## config.mk

```make
export PLATFORM = ihp-sg13g2
export DESIGN_NAME = sram_rq_responder
export DESIGN_NICKNAME = d
export VERILOG_FILES = /design/src/rtl/qracc_pkg.sv /design/src/rtl/sram_wl_decoder.sv /design/src/rtl/sram_rq_responder.sv
export SDC_FILE = /design/constraint.sdc
export NUM_CORES = 1
export LEC_CHECK = 0
export BUFFER_PORTS_ARGS = -buffer_cell sg13g2_buf_4
export CAP_MARGIN = 20
export CORE_MARGIN = 18
export CORE_UTILIZATION = 51
export CTS_CLUSTER_DIAMETER = 60
export DETAILED_ROUTE_END_ITERATION = 10
export MAX_ROUTING_LAYER = Metal4
export PLACE_DENSITY_LB_ADDON = 0.15
export SLEW_MARGIN = 30
export SYNTH_ARGS = -nofsm -noshare
export SYNTH_HDL_FRONTEND = slang
export SYNTH_SLANG_ARGS = --single-unit
```

## constraint.sdc

```tcl
create_clock -name clk -period 7.4 [get_ports clk]
set_input_delay 1.48 -clock clk [delete_from_list [all_inputs] [get_ports clk]]
set_output_delay 1.48 -clock clk [all_outputs]
set_load 0.03 [all_outputs]
```

## src/rtl/qracc_pkg.sv

```systemverilog
// qracc_pkg: shared types for the QR-accelerator SRAM request interface.
//   sram_rsp_state_t : sequencing states of sram_rq_responder
//   SRAM_RSP_CNT_W   : width of the responder's phase down-counter
//   to_sram_t / from_sram_t : request/response bundles (default 128x32 macro)
//   cnt_load()       : counter preload for a phase lasting n cycles
package qracc_pkg;

    localparam int unsigned SRAM_RSP_CNT_W = 8;
    localparam int unsigned QRACC_ROWS     = 128;
    localparam int unsigned QRACC_COLS     = 32;

    typedef enum logic [2:0] {
        StIdle,
        StPch,
        StWlon,
        StSense,
        StDone,
        StRec
    } sram_rsp_state_t;

    typedef struct packed {
        logic                          rq_valid_i;
        logic                          rq_wr_i;
        logic [$clog2(QRACC_ROWS)-1:0] addr_i;
        logic [QRACC_COLS-1:0]         wr_data_i;
    } to_sram_t;

    typedef struct packed {
        logic                  rq_ready_o;
        logic                  rd_valid_o;
        logic [QRACC_COLS-1:0] rd_data_o;
    } from_sram_t;

    // A phase of n cycles counts n-1 down to 0.
    function automatic logic [SRAM_RSP_CNT_W-1:0] cnt_load(input int unsigned n);
        return SRAM_RSP_CNT_W'(n - 1);
    endfunction

endpackage

```

## src/rtl/sram_wl_decoder.sv

```systemverilog
// sram_wl_decoder: row address + enable -> one-hot wordline vector.
//   i_addr     row address
//   i_en       drive a wordline
//   o_wl       one-hot wordline, all-zero when disabled or out of range
//   o_in_range i_addr < NumRows
module sram_wl_decoder #(
    parameter int unsigned NumRows = 128,
    parameter int unsigned AddrW   = $clog2(NumRows)
) (
    input  logic [AddrW-1:0]   i_addr,
    input  logic               i_en,
    output logic [NumRows-1:0] o_wl,
    output logic               o_in_range
);

    always_comb begin
        o_wl       = '0;
        o_in_range = (32'(i_addr) < NumRows);
        if (i_en && o_in_range) begin
            o_wl[i_addr] = 1'b1;
        end
    end

endmodule

```

## src/rtl/sram_rq_responder.sv

```systemverilog
// sram_rq_responder: responder for single-word SRAM read/write requests.
// Sequences precharge, wordline, write driver and sense amp of the macro and
// returns captured SA_OUT data. All outputs are registered.
//   clk, rst                       clock, async active-high reset
//   rq_valid_i/rq_wr_i/addr_i/wr_data_i  request, accepted with rq_ready_o
//   mac_en_i                       MAC mode, blocks new accepts
//   rq_ready_o, rd_valid_o, rd_data_o   handshake and read response
//   SA_OUT                         sense-amp outputs from the macro
//   WL, PCH, WRITE, WR_DATA, CSEL, SAEN  macro controls
//   wr_err_o                       (SRAM_WR_VERIFY_EN only) write-verify mismatch pulse
// Optional feature macro: SRAM_WR_VERIFY_EN adds a read-back after every write.
module sram_rq_responder
    import qracc_pkg::*;
#(
    parameter int unsigned numRows   = 128,
    parameter int unsigned numCols   = 32,
    parameter int unsigned pchCycles = 1,
    parameter int unsigned wlCycles  = 2,
    parameter int unsigned saCycles  = 1
) (
    input  logic                       clk,
    input  logic                       rst,
    input  logic                       rq_valid_i,
    input  logic                       rq_wr_i,
    input  logic [$clog2(numRows)-1:0] addr_i,
    input  logic [numCols-1:0]         wr_data_i,
    input  logic                       mac_en_i,
    output logic                       rq_ready_o,
    output logic                       rd_valid_o,
    output logic [numCols-1:0]         rd_data_o,
    input  logic [numCols-1:0]         SA_OUT,
    output logic [numRows-1:0]         WL,
    output logic                       PCH,
    output logic                       WRITE,
    output logic [numCols-1:0]         WR_DATA,
    output logic [numCols-1:0]         CSEL,
`ifdef SRAM_WR_VERIFY_EN
    output logic                       wr_err_o,
`endif
    output logic                       SAEN
);

    localparam int unsigned AddrW = $clog2(numRows);

    sram_rsp_state_t            r_state, w_state_d;
    logic [SRAM_RSP_CNT_W-1:0]  r_cnt, w_cnt_d;
    logic                       r_wr;
    logic [AddrW-1:0]           r_addr;
    logic [numCols-1:0]         r_wdata;
    logic                       r_verify, w_verify_d;   // read-back pass of a write
    logic                       w_accept;
    logic                       w_capture;
    logic                       w_wl_en;
    logic                       w_write_d;
    logic [numRows-1:0]         w_wl;
    logic                       w_in_range;

    assign w_accept = rq_valid_i && rq_ready_o;

    always_comb begin
        w_state_d  = r_state;
        w_cnt_d    = r_cnt;
        w_verify_d = r_verify;
        w_capture  = 1'b0;
        unique case (r_state)
            StIdle: begin
                if (w_accept) begin
                    w_state_d  = StPch;
                    w_cnt_d    = cnt_load(pchCycles);
                    w_verify_d = 1'b0;
                end
            end
            StPch: begin
                if (r_cnt == '0) begin
                    w_state_d = StWlon;
                    w_cnt_d   = cnt_load(wlCycles);
                end else begin
                    w_cnt_d = r_cnt - 1'b1;
                end
            end
            StWlon: begin
                if (r_cnt != '0) begin
                    w_cnt_d = r_cnt - 1'b1;
                end else if (r_wr && !r_verify) begin
`ifdef SRAM_WR_VERIFY_EN
                    w_state_d  = StPch;
                    w_cnt_d    = cnt_load(pchCycles);
                    w_verify_d = 1'b1;
`else
                    w_state_d = StRec;
`endif
                end else begin
                    w_state_d = StSense;
                    w_cnt_d   = cnt_load(saCycles);
                end
            end
            StSense: begin
                if (r_cnt == '0) begin
                    w_state_d = StDone;
                    w_capture = 1'b1;
                end else begin
                    w_cnt_d = r_cnt - 1'b1;
                end
            end
            // A verify pass still owes the write recovery cycle.
            StDone:  w_state_d = r_verify ? StRec : StIdle;
            StRec:   w_state_d = StIdle;
            default: w_state_d = StIdle;
        endcase
    end

    // Outputs are decoded from the next state so they line up with the state register.
    assign w_wl_en   = (w_state_d == StWlon) || (w_state_d == StSense);
    assign w_write_d = (w_state_d == StWlon) && r_wr && !w_verify_d;

    sram_wl_decoder #(
        .NumRows (numRows),
        .AddrW   (AddrW)
    ) u_wl_decoder (
        .i_addr     (r_addr),
        .i_en       (w_wl_en),
        .o_wl       (w_wl),
        .o_in_range (w_in_range)
    );

    always_ff @(posedge clk or posedge rst) begin
        if (rst) begin
            r_state    <= StIdle;
            r_cnt      <= '0;
            r_wr       <= 1'b0;
            r_addr     <= '0;
            r_wdata    <= '0;
            r_verify   <= 1'b0;
            rq_ready_o <= 1'b0;
            rd_valid_o <= 1'b0;
            rd_data_o  <= '0;
            WL         <= '0;
            PCH        <= 1'b0;
            WRITE      <= 1'b0;
            WR_DATA    <= '0;
            CSEL       <= '0;
            SAEN       <= 1'b0;
`ifdef SRAM_WR_VERIFY_EN
            wr_err_o   <= 1'b0;
`endif
        end else begin
            r_state    <= w_state_d;
            r_cnt      <= w_cnt_d;
            r_verify   <= w_verify_d;
            if (w_accept) begin
                r_wr    <= rq_wr_i;
                r_addr  <= addr_i;
                r_wdata <= wr_data_i;
            end
            rq_ready_o <= (w_state_d == StIdle) && !mac_en_i;
            rd_valid_o <= (w_state_d == StDone) && !w_verify_d;
            if (w_capture && !r_verify) begin
                rd_data_o <= w_in_range ? SA_OUT : '0;
            end
            WL         <= w_wl;
            PCH        <= (w_state_d == StPch);
            WRITE      <= w_write_d;
            WR_DATA    <= w_write_d ? r_wdata : '0;
            CSEL       <= (w_state_d == StWlon) ? '1 : '0;
            SAEN       <= (w_state_d == StSense);
`ifdef SRAM_WR_VERIFY_EN
            wr_err_o   <= w_capture && r_verify && (SA_OUT != r_wdata);
`endif
        end
    end

endmodule
```

==> results of run 1 <==
[kinds of logic after synthesis]
group	synth area share, %
compound gates	1.46
buf+inv	6.61
flops	71.5
mux	7.63
simple gates	12.8
[critical path, delay by kind of cell]
family	cells	cell delay (ps)
buffers and inverters	8	1610
[power groups by stage]
| stage | Sequential [W] | Clock [W] | Combinational, W |
|---|---|---|---|
| detailed placement | 0.00184 | 0 | 0.0000670 |
| finish | 0.00183 | 0.00111 | 0.0000660 |
| global placement | 0.00184 | 0 | 0.0000648 |
| floorplan | 0.00187 | 0 | 0.0000166 |
| CTS | 0.00183 | 0.00111 | 0.0000669 |
| global route | 0.00183 | 0.00115 | 0.0000706 |
[placed cells by master (no fill, tap or decap)]
cell type and n:
buf_4 304, dfrbpq_1 250, nor3_1 131, buf_1 98, mux2_1 72, and2_1 36
buf_16 33, nand2_1 22, nor2_1 12, inv_1 11, o21ai_1 10, nand3_1 10
buf_8 9, nor2b_1 8, nand2b_1 8, a21oi_1 6, a22oi_1 5, a21o_1 4
or2_1 4, nand4_1 3, nor4_2 2, nor4_1 2, nand2_2 1, nand3b_1 1
and3_1 1, nor3_2 1, nor2_2 1
[layout make-up]
type / instances / area share [%]
inverters: 10 / 0.238
flip-flops and latches: 250 / 53.5
multi-input cells: 340 / 16.4
clock inverters: 1 / 0.0238
repair buffers: 402 / 22.4
clock buffers: 42 / 7.47
[per-layer routing]
| metal | wire length, µm | track usage (%) | vias to the layer above | part of all wire (%) |
|---|---|---|---|---|
| Metal2 | 18700 | 24.1 | 3072 | 51 |
| Metal4 | 474 | 0 | 0 | 1.3 |
| Metal1 | - | - | 3219 | - |
| Metal5 | 0 | - | - | 0 |
| Metal3 | 17700 | 16.6 | 102 | 48 |
[worst min-delay path by stage]
stage | from | to | slack, ps | depth (start not counted)
floorplan | r_wdata[0]$_DFFE_PP0P_ | WR_DATA[0]$_DFF_PP0_ | 250 | 1
global placement | r_wdata[23]$_DFFE_PP0P_ | WR_DATA[23]$_DFF_PP0_ | 260 | 1
detailed placement | r_wdata[12]$_DFFE_PP0P_ | WR_DATA[12]$_DFF_PP0_ | 260 | 1
CTS | r_wdata[12]$_DFFE_PP0P_ | WR_DATA[12]$_DFF_PP0_ | 270 | 1
global route | r_wdata[31]$_DFFE_PP0P_ | WR_DATA[31]$_DFF_PP0_ | 270 | 1
finish | r_wdata[2]$_DFFE_PP0P_ | WR_DATA[2]$_DFF_PP0_ | 270 | 1
[metrics by stage]
stage	hold WS [ps]	power [W]	instance area [µm²]	util, %	setup WS, ps
floorplan	255	0.00189	17100	-	1490
global placement	262	0.00191	21200	63.8	4230
detailed placement	263	0.00191	21200	63.8	4130
CTS	266	0.00301	22900	69.0	4430
global route	275	0.00306	22900	69.0	4300
finish	267	0.00300	22900	69.0	4410
[sequential cells by signal, indices dropped and copies added (netlist names), 3 cells and up]
signal / cells
r_cnt: 8
r_addr: 7
WR_DATA: 32
rd_data_o: 32
r_wdata: 32
r_state: 3
WL: 128
==> flow_summary.toml, run 1 <==
[cts]
clk_root_buffer_cell = "buf_8"
htree_num_levels = 3
cts_buffer_depth = 3
cts_resized = 0
cts_tree = "done"
cts_buffers = 41
clk-insertion-delay-late_ps = 290
clk_pin_slew_ps = 20
cts_setup_buffers = 0
clkSinkCount = 250
hold_buffers = 0

[sta]
setup_violations = 0
rsz0062_at_grt = "false"
relSlewSlack_pct = 76.4
finClkSkew_ps = 6.38
fmax_mhz = 335
drv_slew = 0
finalHoldViolations = 0
worst_pin_slew_ps = 591
post-route-min-period_ps = 2990
drv_fanout = 0
fin_tns_setup_ps = 0
min_period_over_period_pct = 40.4

[floorplanning]
dieWidth_um = 219
ios = 305
rows = 48
die_area_um2 = 48100
die_height_um = 219
nWellTaps = 0
core_area_um2 = 33200
initial_core_util_pct = 51.6

[critical_path]
path_cells = "buf_4 > inv_1 > buf_1 > buf_1 > buf_1 > buf_1 > buf_1 > buf_1"
cp.arrival_ps = 3100
crit_slowest_cell = "buf_1"
crit_path_end = "WL[72]$_DFF_PP0_"
crit_path_start = "rst"
rrSetupSlack_ps = 5490
worstReg2RegStart = "r_cnt[0]$_DFFE_PP0P_"
max_stage_delay_ps = 250
startpoint_type = "input pin"
crit_top_cell = "buf_1"
reg2reg_depth = 8
worstSetupEndpointType = "asynchronous set/reset pin"
crit_path_max_fanout = 8
crit_type = "in -> async"
r2r-end = "WL[83]$_DFF_PP0_"
crit_required_ps = 7510

[global_routing]
overflow = 0
grt_pass1_wl_um = 54300
track_usage_pct = 13.8
first_global_vias = 6766
grt_max_degree = 9
antenna_found_initial = 0

[finish]
antenna_cells = 0
areaGrowthSynthToFinish_pct = 33.6
drive_gt1_share_pct = 33.6
multi_input_area_um2 = 3750
regArea_um2 = 12200
instances_no_fill = 1045
fillers = 1379
nets = 1121

[power]
ir_worst_vdd_v = 0.00335
powerDensity_nw_per_um2 = 131
seqPwrFrac_pct = 60.9
p_switching_w = 0.000408
clockPowerShare_pct = 36.9
p_sw_share_pct = 13.6
p_int_w = 0.00260
combPwrFrac_pct = 2.2
p_leak_nw = 866

[detailed_routing]
viasPerCell = 6.12
firstDrtPassIters = 4
routed_wirelength_um = 36800
drc_errors = 0
vias = 6393
drtAntennaViolNets = 0
drtIter0Drc = 260
wl_per_cell_um = 35.2

[synth]
ys_seq_elements = 250
syn_area_per_cell_um2 = 24.8
yosysTopAreaCellShare_pct = 71.5
synth_cell_types = 28
synth_ff_type = "dfrbpq_1"
yosys.area.top_type = "dfrbpq_1"
syn_area_um2 = 17100
yosys-top-cells-area = "dfrbpq_1, mux2_1, nor3_1"
syn-instance-count = 691
yosys-top-cells-count = "dfrbpq_1, nor3_1, mux2_1"
yosys_warnings = 1
synth_most_common_cell = "dfrbpq_1"
synth-seq-area-share_pct = 71.5
syn_nets = 767

[placement]
port-buffer-count = 304
gp_congestion = 0.742
dp.cells = 1002
dp_hpwl_um = 29300

[min_path]
hold_class = "reg -> reg"

[run]
cap_viol_max_count = 0

[outcome]
status = "finished, final reports clean"
(Power assumes the default switching activity.)
==> run 2: changes to the inputs <==
- clock period: 7.4 -> 2.83 ns (I/O delays scaled with it)
==> flow_summary.toml, run 2 (synthesis results as in run 1) <==
[outcome]
status = "finished, final reports clean"

[critical_path]
crit_path_start = "CSEL[30]$_DFF_PP0_"
crit_type = "reg -> out"
worstReg2RegStart = "r_cnt[0]$_DFFE_PP0P_"
startpoint_type = "flip-flop"
crit_path_max_fanout = 8
cp.arrival_ps = 1330
worstSetupEndpointType = "output port"
crit_required_ps = 2260

[power]
combPwrFrac_pct = 2.2
clockPowerShare_pct = 36.6
power_w = 0.00783
p_int_w = 0.00674
p_switching_w = 0.00109
p_sw_share_pct = 13.9
powerDensity_nw_per_um2 = 342
ir_worst_vdd_v = 0.00420
p_leak_nw = 868
seqPwrFrac_pct = 61.1

[run]
cap_viol_max_count = 0

[sta]
worst_pin_slew_ps = 577
fin_tns_setup_ps = 0
finClkSkew_ps = 8.87
fmax_mhz = 526
setup_violations = 0
rsz0062_at_grt = "false"
drv_fanout = 0
finalHoldViolations = 0
drv_slew = 0
post-route-min-period_ps = 1900
relSlewSlack_pct = 77.0
min_period_over_period_pct = 67.1

[placement]
dp_hpwl_um = 29500
gp_congestion = 0.744
port-buffer-count = 304

[detailed_routing]
drtAntennaViolNets = 0
drc_errors = 0
routed_wirelength_um = 37200
drtIter0Drc = 363
vias = 6381
firstDrtPassIters = 4
viasPerCell = 6.08
wl_per_cell_um = 35.5

[finish]
areaGrowthSynthToFinish_pct = 33.7
drive_gt1_share_pct = 33.8
mostFrequentLayoutCells = "buf_4, dfrbpq_1, nor3_1"
largest_reg_flops = 128
regMostFlops = "WL"
nets = 1124
fin_util_pct = 69.0
fillers = 1353
antenna_cells = 0
regArea_um2 = 12200
multi_input_area_um2 = 3750
final_common_cell = "buf_4"

[floorplanning]
rows = 48
core_area_um2 = 33200
die_area_um2 = 48100
initial_core_util_pct = 51.6
dieWidth_um = 219
die_height_um = 219
ios = 305
nWellTaps = 0

[cts]
htree_num_levels = 3
clk-insertion-delay-late_ps = 290
cts_resized = 0
cts_setup_buffers = 0
cts_buffers = 41
clkSinkCount = 250
hold_buffers = 0
cts_tree = "done"
clk_root_buffer_cell = "buf_8"
clk_pin_slew_ps = 20
cts_buffer_depth = 3

[global_routing]
antenna_found_initial = 0
grt_max_degree = 9
track_usage_pct = 14.0
first_global_vias = 6904
grt_pass1_wl_um = 55200
overflow = 0

[min_path]
hold_class = "reg -> reg"
worstHoldStart = "r_wdata[3]$_DFFE_PP0P_"
run 2: cell count changes in the layout (fill, tap and decap cells not counted), sizes merged:
cell,previous run,this run
buf,444,446
inv,11,14
run 2: cell type report:
type | count | share of cell area [%]
clock buffers | 41 | 7.27
clock inverters | 4 | 0.111
inverters | 10 | 0.261
multi-input cells | 340 | 16.4
flip-flops and latches | 250 | 53.5
repair buffers | 405 | 22.5
run 2: worst max-delay path, stage by stage, from the launching register on:
cell and delay (ps):
dfrbpq_1 270, buf_1 200, buf_1 210, buf_1 210, buf_4 170
run 2: stage by stage:
stage	hold slack, ps	setup slack [ps]	cell area (µm²)	instances
after global routing	271	806	22900	1050
after CTS	270	909	22900	1050
final	267	930	22900	1050
after floorplan	255	957	17100	691
after global placement	262	904	21200	1005
after detailed placement	263	825	21200	1005
run 2: final timing paths:
| path | endpoint | slack [ps] | cells past startpoint |
|---|---|---|---|
| setup / recovery | CSEL[7] | 930 | 4 |
| hold / removal | WR_DATA[3]$_DFF_PP0_ | 270 | 1 |
| setup reg to reg | rd_data_o[0]$_DFFE_PP0P_ | 1020 | 6 |
| hold reg to reg | WR_DATA[3]$_DFF_PP0_ | 270 | 1 |
| max in group asynchronous | WR_DATA[7]$_DFF_PP0_ | 1500 | 6 |
| min in group asynchronous | r_addr[5]$_DFFE_PP0P_ | 600 | 3 |
run 2: power by group through the flow:
stage | clock, W | combinational (W) | sequential, W
2_1_floorplan | 0 | 0.0000434 | 0.00485
3_3_place_gp | 0 | 0.000173 | 0.00482
3_5_place_dp | 0 | 0.000179 | 0.00482
4_1_cts | 0.00289 | 0.000178 | 0.00479
5_1_grt | 0.00301 | 0.000188 | 0.00479
6_report | 0.00287 | 0.000176 | 0.00479
run 2: layer usage:
metal	global-route usage [%]	vias to the layer above	routed length (µm)
Metal5	-	-	0
Metal4	0.156	0	732
Metal1	-	3228	-
Metal2	25.1	3034	19300
Metal3	16.2	119	17200
==> run 3: changes to the inputs <==
- clock period: 2.83 -> 1.98 ns (I/O delays scaled with it)
==> flow_summary.toml, run 3 (synthesis results as in run 1) <==
[cts]
cts_buffer_depth = 3
htree_num_levels = 3
cts_buffers = 41
hold_buffers = 0
cts_tree = "done"
cts_resized = 0
clk_root_buffer_cell = "buf_8"
clk_pin_slew_ps = 20
clkSinkCount = 250
cts_setup_buffers = 0
clk-insertion-delay-late_ps = 290

[sta]
post-route-min-period_ps = 1720
relSlewSlack_pct = 80.9
fmax_mhz = 580
rsz0062_at_grt = "false"
setup_violations = 0
drv_fanout = 0
worst_pin_slew_ps = 480
drv_slew = 0
finalHoldViolations = 0
fin_ws_ps = 257
finClkSkew_ps = 8.15
fin_tns_setup_ps = 0
min_period_over_period_pct = 87.0

[floorplanning]
rows = 48
ios = 305
core_area_um2 = 33200
dieWidth_um = 219
nWellTaps = 0
initial_core_util_pct = 51.6
die_height_um = 219
die_area_um2 = 48100

[detailed_routing]
drtAntennaViolNets = 0
drc_errors = 0
vias = 6463
firstDrtPassIters = 4
routed_wirelength_um = 37100
viasPerCell = 6.13
drtIter0Drc = 268
wl_per_cell_um = 35.2

[global_routing]
first_global_vias = 6865
antenna_found_initial = 0
track_usage_pct = 14.0
grt_pass1_wl_um = 54900
overflow = 0
grt_max_degree = 9

[critical_path]
worstSetupEndpointType = "output port"
crit_top_cell = "buf_1"
max_stage_delay_ps = 270
startpoint_type = "flip-flop"
path_cells = "buf_1 > buf_1 > buf_1 > buf_4"
crit_type = "reg -> out"
path_buf_inv = 4
cp.arrival_ps = 1330
cp_top_family = "buffers and inverters"
crit_path_max_fanout = 8
crit_required_ps = 1580
crit_slowest_cell = "dfrbpq_1"

[placement]
pre_cts_ws_ps = 291
placed_area_um2 = 21300
dp_hpwl_um = 29300
gp_congestion = 0.755
port-buffer-count = 304

[run]
cap_viol_max_count = 0

[power]
powerDensity_nw_per_um2 = 489
power_w = 0.0112
p_leak_nw = 866
ir_worst_vdd_v = 0.00858

[finish]
drive_gt1_share_pct = 33.8
final_area_um2 = 23000
areaGrowthSynthToFinish_pct = 34.1
fin_util_pct = 69.2
fillers = 1366
final_common_cell = "buf_4"
mostFrequentLayoutCells = "buf_4, dfrbpq_1, nor3_1"
nets = 1130
antenna_cells = 0
regMostFlops = "WL"
largest_reg_flops = 128

[min_path]
hold_class = "in -> reg"

[outcome]
status = "finished, final reports clean"
## run 3: cell count changes in the layout (fill, tap and decap cells not counted)
cell    before  now
buf_4      304  305
buf_2        2    3
buf_16      32   33
buf_1       99  103
inv_1       11   10
inv_2        2    0
## run 3: final cells by class
class                           instances  area [µm²]  share of cell area [%]
Clock inverter                          1        5.44                  0.0237
Sequential cell                       250       12200                    53.3
Timing Repair Buffer                  411        5200                    22.6
Multi-Input combinational cell        340        3750                    16.3
Clock buffer                           42        1710                    7.44
Inverter                               10        59.9                   0.261
## run 3: final timing paths
path	startpoint	end	slack (ps)	depth (start not counted)
max in group asynchronous	rst	WL[63]$_DFF_PP0_	950	5
worst max register to register	r_cnt[0]$_DFFE_PP0P_	rd_data_o[19]$_DFFE_PP0P_	270	6
worst min-delay path	mac_en_i	rq_ready_o$_DFF_PP0_	250	2
min in group asynchronous	rst	rd_data_o[18]$_DFFE_PP0P_	470	3
worst min register to register	r_wdata[29]$_DFFE_PP0P_	WR_DATA[29]$_DFF_PP0_	270	1
worst max-delay path	CSEL[30]$_DFF_PP0_	CSEL[0]	260	4
## run 3: worst reg2reg max path, delay by kind of cell, from the launching register on
family | cells | stage delay [ps]
DFF | 1 | 230
buffers and inverters | 1 | 240
and+or+nand+nor | 4 | 940
muxes | 1 | 170
## run 3: layer usage
metal   wire length [µm]  global-route usage (%)  vias up
Metal5                 0                       -        -
Metal1                 -                       -     3245
Metal3             17300                    16.3      120
Metal2             19200                    24.8     3098
Metal4               647                       0        0
## run 3: per-stage QoR
step           cells  hold slack (ps)
3_5_place_dp    1011              263
2_1_floorplan    691              255
5_1_grt         1054              223
4_1_cts         1054              230
6_report        1054              246
3_3_place_gp    1011              262
## run 3: report_power, final
part | switching (W) | internal, W | total (W)
clock network | 0.00139 | 0.00275 | 0.00414
logic | 0.000126 | 0.000126 | 0.000252
registers | 0.0000141 | 0.00683 | 0.00684
